===== src/rtl/memory_stage.sv =====
// memory_stage: M-stage pipeline register plus at most one data-memory access per instruction
// over a req/ack handshake with arbitrary wait states; memBusy_M stalls upstream while waiting.
module memory_stage #(
  parameter int width = 32
) (
  input  logic             clk,
  input  logic             reset,
  input  logic             stall_M,
  input  logic             flush_M,
  input  logic [103:0]     buffIn_M,
  output logic [102:0]     buffOut_M,
  output logic             regWrite_M,
  output logic [4:0]       writeReg_M,
  output logic [width-1:0] aluOut_M,
  output logic             memBusy_M,
  output logic             misalign_M,
  output logic             dmem_req,
  output logic             dmem_we,
  output logic [width-1:0] dmem_addr,
  output logic [width-1:0] dmem_wdata,
  input  logic [width-1:0] dmem_rdata,
  input  logic             dmem_ack
);

  typedef enum logic [1:0] {IDLE, REQ, HOLD, DRAIN} state_t;
  state_t state;

  logic             m_rw, m_mtr, m_we;
  logic [width-1:0] m_alu, m_wd;
  logic [4:0]       m_wr;
  logic [31:0]      m_instr;
  logic [width-1:0] rdata_q, sh_addr, sh_wdata;
  logic             sh_we, mis_q;

  logic             in_rw, in_mtr, in_mw, in_memop, in_mis, in_go, load;
  logic [width-1:0] in_alu, in_wd;
  logic [4:0]       in_wr;
  logic [31:0]      in_instr;
  logic [width-1:0] rd;

  assign {in_rw, in_mtr, in_mw, in_alu, in_wd, in_wr, in_instr} = buffIn_M;

  assign in_memop  = in_mw | in_mtr;
  assign in_mis    = in_memop & (in_alu[1:0] != 2'b00);
  assign in_go     = in_memop & ~in_mis;

  assign memBusy_M = ((state == REQ) & ~dmem_ack) | (state == DRAIN);
  assign load      = ~flush_M & ~stall_M & ~memBusy_M;

  always_ff @(posedge clk) begin
    if (!reset) begin
      state    <= IDLE;
      m_rw     <= 1'b0;
      m_mtr    <= 1'b0;
      m_we     <= 1'b0;
      m_alu    <= '0;
      m_wd     <= '0;
      m_wr     <= '0;
      m_instr  <= '0;
      rdata_q  <= '0;
      sh_we    <= 1'b0;
      sh_addr  <= '0;
      sh_wdata <= '0;
      mis_q    <= 1'b0;
    end else begin
      mis_q <= 1'b0;
      if (state == REQ && dmem_ack) rdata_q <= dmem_rdata;

      if (flush_M) begin
        m_rw    <= 1'b0;
        m_mtr   <= 1'b0;
        m_we    <= 1'b0;
        m_alu   <= '0;
        m_wd    <= '0;
        m_wr    <= '0;
        m_instr <= '0;
      end else if (load) begin
        // a dropped misaligned access must not write the register file
        m_rw    <= in_rw & ~in_mis;
        m_mtr   <= in_mtr & ~in_mw & ~in_mis;
        m_we    <= in_mw;
        m_alu   <= in_alu;
        m_wd    <= in_wd;
        m_wr    <= in_wr;
        m_instr <= in_instr;
        mis_q   <= in_mis;
      end

      case (state)
        IDLE, HOLD: begin
          if (flush_M)   state <= IDLE;
          else if (load) state <= in_go ? REQ : IDLE;
        end
        REQ: begin
          if (dmem_ack) begin
            if (flush_M)      state <= IDLE;
            else if (stall_M) state <= HOLD;
            else              state <= in_go ? REQ : IDLE;
          end else if (flush_M) begin
            // the request cannot be withdrawn; keep presenting it from shadow copies
            state    <= DRAIN;
            sh_we    <= m_we;
            sh_addr  <= m_alu;
            sh_wdata <= m_wd;
          end
        end
        DRAIN: begin
          if (dmem_ack) state <= IDLE;
        end
        default: state <= IDLE;
      endcase
    end
  end

  assign dmem_req   = (state == REQ) | (state == DRAIN);
  assign dmem_we    = (state == DRAIN) ? sh_we : ((state == REQ) & m_we);
  assign dmem_addr  = (state == DRAIN) ? sh_addr : m_alu;
  assign dmem_wdata = (state == DRAIN) ? sh_wdata : m_wd;

  assign rd = !m_mtr            ? '0 :
              (state == REQ)    ? dmem_rdata :
              (state == HOLD)   ? rdata_q : '0;

  assign buffOut_M  = {m_rw & ~memBusy_M, m_mtr & ~memBusy_M, rd, m_alu, m_wr, m_instr};
  assign regWrite_M = m_rw & ~memBusy_M;
  assign writeReg_M = m_wr;
  assign aluOut_M   = m_alu;
  assign misalign_M = mis_q;

endmodule


===== config.mk =====
export PLATFORM = ihp-sg13g2
export DESIGN_NAME = memory_stage
export DESIGN_NICKNAME = d
export VERILOG_FILES = /design/src/rtl/memory_stage.sv
export SDC_FILE = /design/constraint.sdc
export NUM_CORES = 1
export LEC_CHECK = 0
export ABC_AREA = 1
export BUFFER_PORTS_ARGS = -buffer_cell sg13g2_buf_4
export CAP_MARGIN = 25
export CORE_AREA = 35 35 216 219
export CTS_CLUSTER_DIAMETER = 80
export DETAILED_ROUTE_END_ITERATION = 7
export DIE_AREA = 0 0 251 254
export PLACE_DENSITY = 0.95
export SLEW_MARGIN = 20
export SYNTH_ARGS = -nofsm -noshare
export SYNTH_HDL_FRONTEND = slang
export SYNTH_SLANG_ARGS = --single-unit

===== constraint.sdc =====
create_clock -name clk -period 2 [get_ports clk]
set_input_delay 0 -clock clk [delete_from_list [all_inputs] [get_ports clk]]
set_output_delay 0 -clock clk [all_outputs]
set_load 0.01 [all_outputs]

==> impl_metrics.py, run 1 <==
metrics = {
    "power_and_ir_drop": {
        "p_leak_nw": 583,
        "powerDensity_mw_per_mm2": 363,
        "peakVddDrop_mv": 6.16,
        "p_comb_share_pct": 9.4,
        "p_int_w": 0.00834,
        "clkPwrFrac_pct": 34.2,
        "power_switching_w": 0.00179,
        "power_frac_seq_pct": 56.4,
        "sw_frac_of_total_pct": 17.7,
    },
    "final_layout": {
        "nets": 2047,
        "design_area_mm2": 0.0279,
        "fillerInstances": 891,
        "drive_gt1_share_pct": 20.8,
        "final_cells": 1907,
        "antenna_cells": 0,
        "area_delta_synth_final_pct": 54.0,
    },
    "timing": {
        "worst_pin_slew_ps": 301,
        "rsz0062_at_grt": "false",
        "finClkSkew_ps": 6.82,
        "hold_violations": 0,
        "fin_setup_tns_ps": 0,
        "setup_viol": 0,
        "drv_fanout": 0,
        "max_freq_mhz": 561,
        "worst_slack_ps": 216,
        "finalMaxSlewViolations": 0,
        "fin_crit_sh_pct": 89.2,
        "period_needed_ps": 1780,
        "whs_ps": 35.8,
        "relSlewSlack_pct": 88.0,
    },
    "critical_path": {
        "cp.arrival_ps": 1780,
        "cp_slowest_cell": "dfrbpq_1",
        "critical-path-top-delay-family": "buffers and inverters",
        "r2r_setup_slack_ps": 270,
        "path_class": "reg2out",
        "critical_path_buf_inv_count": 6,
        "end_kind": "primary output",
        "crit_required_ps": 2000,
        "critPathMaxFanout": 8,
        "start_kind": "flop",
        "critPathMaxStageDelay_ps": 220,
        "crit_top_cell": "buf_2",
        "path_cells": "nand2_1 > buf_1 > buf_2 > buf_1 > buf_2 > buf_2 > nand2_1 > o21ai_1 > buf_4",
    },
    "global_route": {
        "grt_pass1_vias": 11300,
        "grt_max_degree": 9,
        "track_usage_pct": 13.5,
        "grt_pass1_wl_mm": 96.0,
        "antenna_found_initial": 0,
        "grt_overflow": 0,
    },
    "synthesis": {
        "synth_comb_area_leader": "compound AO/OA/AOI/OAI gates",
        "ys_ff_latch": 204,
        "synth_area_mm2": 0.0181,
        "synth-xor-area-share_pct": 0,
        "synth_commonest_cells": "265 x o21ai_1, 205 x inv_1, 204 x a21oi_1, 204 x dfrbpq_1, 78 x nand2_1",
        "synth_warnings": 1,
        "avgSynthCellArea_um2": 15.4,
        "synthTopCellsByArea": "dfrbpq_1 55%, o21ai_1 13%, a21oi_1 10%",
        "synthCells": 1177,
        "synthMuxAreaShare_pct": 0,
        "synth_compound_area_share_pct": 25.4,
        "synth_top_area_share_pct": 55.1,
        "yosysSeqAreaShare_pct": 55.1,
        "yosysUniqueCellTypes": 20,
        "synth_top_flop_cell": "dfrbpq_1",
        "synthSimpleGateAreaFrac_pct": 5.33,
        "synth_top_area_cell": "dfrbpq_1",
        "yosysMostFrequentCell": "o21ai_1",
    },
    "die": {
        "tap_cells": 0,
        "start_util_pct": 56.4,
        "die_w_um": 251,
        "io_pins": 350,
        "num_rows": 47,
        "core-area_mm2": 0.0321,
        "dieArea_mm2": 0.0638,
        "die_h_um": 254,
    },
    "routing": {
        "dr_wl_metal4_mm": 7.27,
        "route.metal3.wl_mm": 26.3,
        "routed_wl_mm": 68.0,
        "num_vias": 11800,
        "wl_metal2_mm": 34.4,
        "first_iter_violations": 1422,
        "ant_nets": 0,
        "dr.pass1.iters": 5,
        "wl_per_cell_um": 35.7,
        "remaining_drc_errors": 0,
        "via_per_inst": 6.17,
    },
    "cts": {
        "ctsHtreeMaxLevel": 2,
        "clk_path_buf_depth": 3,
        "cts-root-buf": "buf_8",
        "cts_buffers": 31,
        "clk_latency_ps": 300,
        "cts_num_sinks": 204,
        "cts_tree": "built",
        "postCtsSetupBuffers": 0,
        "cts.clk_slew.worst_paths_ps": 30,
    },
    "placement": {
        "dpl.cell_count": 1735,
        "place.gp.congestion": 0.616,
        "dp_slack_ps": 499,
        "port_buffers": 349,
        "hpwl_mm": 43.6,
        "place_area_mm2": 0.0243,
    },
    "worst_hold_path": {
        "min_path_type": "in2reg",
    },
    "run_status": {
        "outcome": "complete, no violations",
    },
    "job": {
        "drv_cap": 0,
    },
}
metal layers:
| metal | track usage [%] | share of wire [%] | vias up |
|---|---|---|---|
| Metal4 | 1.94 | 11 | 10 |
| Metal2 | 35.8 | 51 | 5628 |
| Metal5 | 0 | 0.072 | - |
| Metal1 | - | - | 5230 |
| Metal3 | 18.2 | 39 | 904 |
cells in the final DEF, fill, tap and decap left out, drive strengths merged, types with 2 or more instances in the layout:
master and n:
tiehi 204, nand2b 2, nand3 3, buf 520, nor3 3, nor2 43
dlygate4sd3 138, dfrbpq 204, a22oi 32, o21ai 265, inv 209, nand2 78
a21oi 204
final timing paths:
path                    from            end  cells after the start
setup / recovery    state[0]  dmem_addr[22]                      9
hold / removal      dmem_ack       state[0]                      6
setup reg to reg    state[0]    m_instr[29]                      7
hold reg to reg   sh_addr[3]     sh_addr[3]                      2
kinds of logic after synthesis:
group	Yosys count
AOI/OAI and AO/OA	502
other	1
buffers and inverters	340
and+or+nand+nor	130
DFF	204
through the flow:
step / util [%] / total power (W)
6_report: 86.9 / 0.0101
5_1_grt: 86.9 / 0.0103
4_1_cts: 86.9 / 0.00998
3_5_place_dp: 75.5 / 0.00644
3_3_place_gp: 75.5 / 0.00641
2_1_floorplan: - / 0.00606
registers in the layout (all words and copies together), names as in the netlist, 2 cells and up:
signal      cells
aluOut_M       32
m_instr        32
m_wd           32
rdata_q        32
sh_addr        32
sh_wdata       32
writeReg_M      5
state           2
power by group through the flow:
stage	clock network, W	registers [W]	logic (W)
6_report	0.00346	0.00572	0.000952
5_1_grt	0.00358	0.00572	0.00101
4_1_cts	0.00340	0.00571	0.000876
3_5_place_dp	0	0.00576	0.000684
3_3_place_gp	0	0.00575	0.000662
2_1_floorplan	0	0.00574	0.000320
worst reg2reg max path: stages, from the launching register on:
cell and delay (ps):
dfrbpq_1 240, nand2_1 160, nand3_1 160, buf_1 220
buf_1 220, buf_1 250, o21ai_1 170, a21oi_1 170
layout make-up:
cell class	instances	area (µm²)	area share, %
timing repair buffer	625	8340	29.9
multi-input combinational	632	5580	20.0
tie	204	1480	5.30
sequential	204	9990	35.8
clock inverter	1	10.9	0.0390
clock buffer	33	1390	4.97
inverter	208	1140	4.08
timing repair:
item | CTS | global route
hold buffers | 138 | 0
setup endpoints to repair | 0 | 4
hold endpoints to repair | 141 | 0
resized for setup | 0 | 3
Power figures use the tool's default switching activity.
==> inputs of run 2 (changes only) <==
--- a/config.mk
+++ b/config.mk
@@ -8,11 +8,11 @@
 export ABC_AREA = 1
 export BUFFER_PORTS_ARGS = -buffer_cell sg13g2_buf_4
 export CAP_MARGIN = 25
-export CORE_AREA = 35 35 216 219
+export CORE_AREA = 35 35 233 236
 export CTS_CLUSTER_DIAMETER = 80
 export DETAILED_ROUTE_END_ITERATION = 7
-export DIE_AREA = 0 0 251 254
-export PLACE_DENSITY = 0.95
+export DIE_AREA = 0 0 268 271
+export PLACE_DENSITY = 0.88
 export SLEW_MARGIN = 20
 export SYNTH_ARGS = -nofsm -noshare
 export SYNTH_HDL_FRONTEND = slang
==> constraint.sdc (replaced) <==
create_clock -name clk -period 1.6 [get_ports clk]
set_input_delay 0 -clock clk [delete_from_list [all_inputs] [get_ports clk]]
set_output_delay 0 -clock clk [all_outputs]
set_load 0.01 [all_outputs]
==> impl_metrics.py, run 2 (synthesis gave the netlist of run 1 again) <==
metrics = {
    "final_layout": {
        "area_delta_synth_final_pct": 55.7,
        "final_cell_mix": "353 x buf_4, 265 x o21ai_1, 206 x inv_1",
        "nets": 2061,
        "register_area_mm2": 0.00999,
        "antenna_cells": 0,
        "final_util_pct": 72.7,
        "fillerInstances": 1550,
        "multiInputGateArea_mm2": 0.00559,
        "drive_gt1_share_pct": 22.1,
        "final_common_cell": "buf_4",
    },
    "routing": {
        "remaining_drc_errors": 0,
        "wl_metal2_mm": 32.5,
        "wl_per_cell_um": 31.8,
        "num_vias": 10900,
        "ant_nets": 0,
        "via_per_inst": 5.69,
        "routed_wl_mm": 61.2,
        "dr.pass1.iters": 5,
        "first_iter_violations": 857,
        "route.metal3.wl_mm": 24.7,
        "dr_wl_metal4_mm": 3.99,
    },
    "timing": {
        "finalMaxSlewViolations": 0,
        "relSlewSlack_pct": 80.0,
        "drv_fanout": 0,
        "finClkSkew_ps": 6.86,
        "setup_viol": 0,
        "fin_crit_sh_pct": 94.0,
        "hold_violations": 0,
        "max_freq_mhz": 665,
        "period_needed_ps": 1500,
        "fin_setup_tns_ps": 0,
        "worst_pin_slew_ps": 500,
    },
    "critical_path": {
        "crit_top_cell": "buf_1",
        "crit_path_start": "state[0]",
        "end_kind": "flop",
        "r2r-start": "state[0]",
        "path_cells": "inv_2 > nor2_2 > nand2_1 > buf_1 > buf_1 > o21ai_1 > dlygate4sd3_1 > a21oi_1",
        "critPathMaxFanout": 8,
        "cp.arrival_ps": 1680,
        "path_class": "reg2reg",
        "crit_required_ps": 1780,
        "r2r_setup_slack_ps": 100,
        "critPathMaxStageDelay_ps": 400,
        "start_kind": "flop",
        "cp_slowest_cell": "dlygate4sd3_1",
    },
    "global_route": {
        "grt_max_degree": 9,
        "grtUsagemetal4_pct": 0.868,
        "grt.busiest_layer": "Metal2",
        "grt_overflow": 0,
        "grt_pass1_wl_mm": 86.9,
        "track_usage_pct": 10.7,
        "grt_pass1_vias": 10600,
        "grt_use_metal3_pct": 15.1,
        "antenna_found_initial": 0,
        "metal2_usage_pct": 28.1,
    },
    "cts": {
        "clk_path_buf_depth": 3,
        "ctsHtreeMaxLevel": 2,
        "cts-root-buf": "buf_8",
        "cts_num_sinks": 204,
        "clk_latency_ps": 300,
        "cts.clk_slew.worst_paths_ps": 30,
        "cts_buffers": 32,
        "cts_tree": "built",
    },
    "die": {
        "num_rows": 52,
        "core-area_mm2": 0.0389,
        "tap_cells": 0,
        "die_w_um": 268,
        "dieArea_mm2": 0.0726,
        "die_h_um": 271,
        "io_pins": 350,
        "start_util_pct": 46.7,
    },
    "power_and_ir_drop": {
        "power_w": 0.0128,
        "p_leak_nw": 957,
        "powerDensity_mw_per_mm2": 453,
        "peakVddDrop_mv": 7.12,
    },
    "placement": {
        "place.gp.congestion": 0.623,
        "port_buffers": 349,
        "hpwl_mm": 43.2,
    },
    "job": {
        "drv_cap": 0,
    },
    "run_status": {
        "outcome": "complete, no violations",
    },
    "worst_hold_path": {
        "min_path_type": "in2reg",
        "min_from": "dmem_ack",
    },
}
==> run 2: cell count changes in the layout (fill, tap and decap cells not counted) <==
cell    before  now
buf_4      350  353
buf_16      28   30
nor2_1      41   39
inv_4        2    1
buf_8        5    9
inv_1      205  206
nor2_2       2    4
buf_2        7   25
buf_1      130  118
==> run 2: routing by layer <==
metal   vias to the layer above  share of wire (%)
Metal1                     5264                  -
Metal5                        -              0.067
Metal3                      547                 40
Metal4                        6                6.5
Metal2                     5128                 53
==> run 2: final cells by class <==
type	instances	area share [%]
clock inverter	1	0.0193
tie	204	5.24
multi-input combinational	632	19.8
timing repair buffer	638	30.3
clock buffer	35	5.24
sequential	204	35.4
inverter	208	4.04
==> run 2: repair_timing <==
action / in CTS / in global routing
hold buffers: 138 / 0
cloned: 0 / 0
hold endpoints to repair: 138 / 0
setup endpoints to repair: 21 / 42
pin swaps: 0 / 1
setup buffers: 0 / 2
resized for setup: 3 / 15
==> run 2: worst max-delay path, delay by kind of cell (launching register included) <==
| family | cells | cell delay [ps] |
|---|---|---|
| flip-flops | 1 | 250 |
| AND/OR/NAND/NOR | 2 | 220 |
| AO/OA/AOI/OAI | 2 | 150 |
| buffers and inverters | 4 | 780 |
==> run 2: worst paths after layout <==
kind,end,cells past startpoint
setup / recovery,rdata_q[27],8
hold / removal,state[0],6
setup reg to reg,rdata_q[27],8
hold reg to reg,rdata_q[13],2
==> run 2: metrics by stage <==
stage	std cells	setup slack [ps]	area, µm²	hold WS [ps]
detailed placement	1746	278	24500	168
finish	1922	95.5	28200	26.5
floorplan	1380	627	19600	99.0
global placement	1746	231	24500	165
CTS	1920	0.463	28200	9.19
global route	1922	-0.676	28200	24.5
==> run 2: report_power, final <==
| group | switching, W | internal [W] | total [W] |
|---|---|---|---|
| Sequential | 0.0000719 | 0.00707 | 0.00714 |
| Combinational | 0.000552 | 0.000604 | 0.00116 |
| Clock | 0.00155 | 0.00294 | 0.00449 |
| Total | 0.00217 | 0.0106 | 0.0128 |
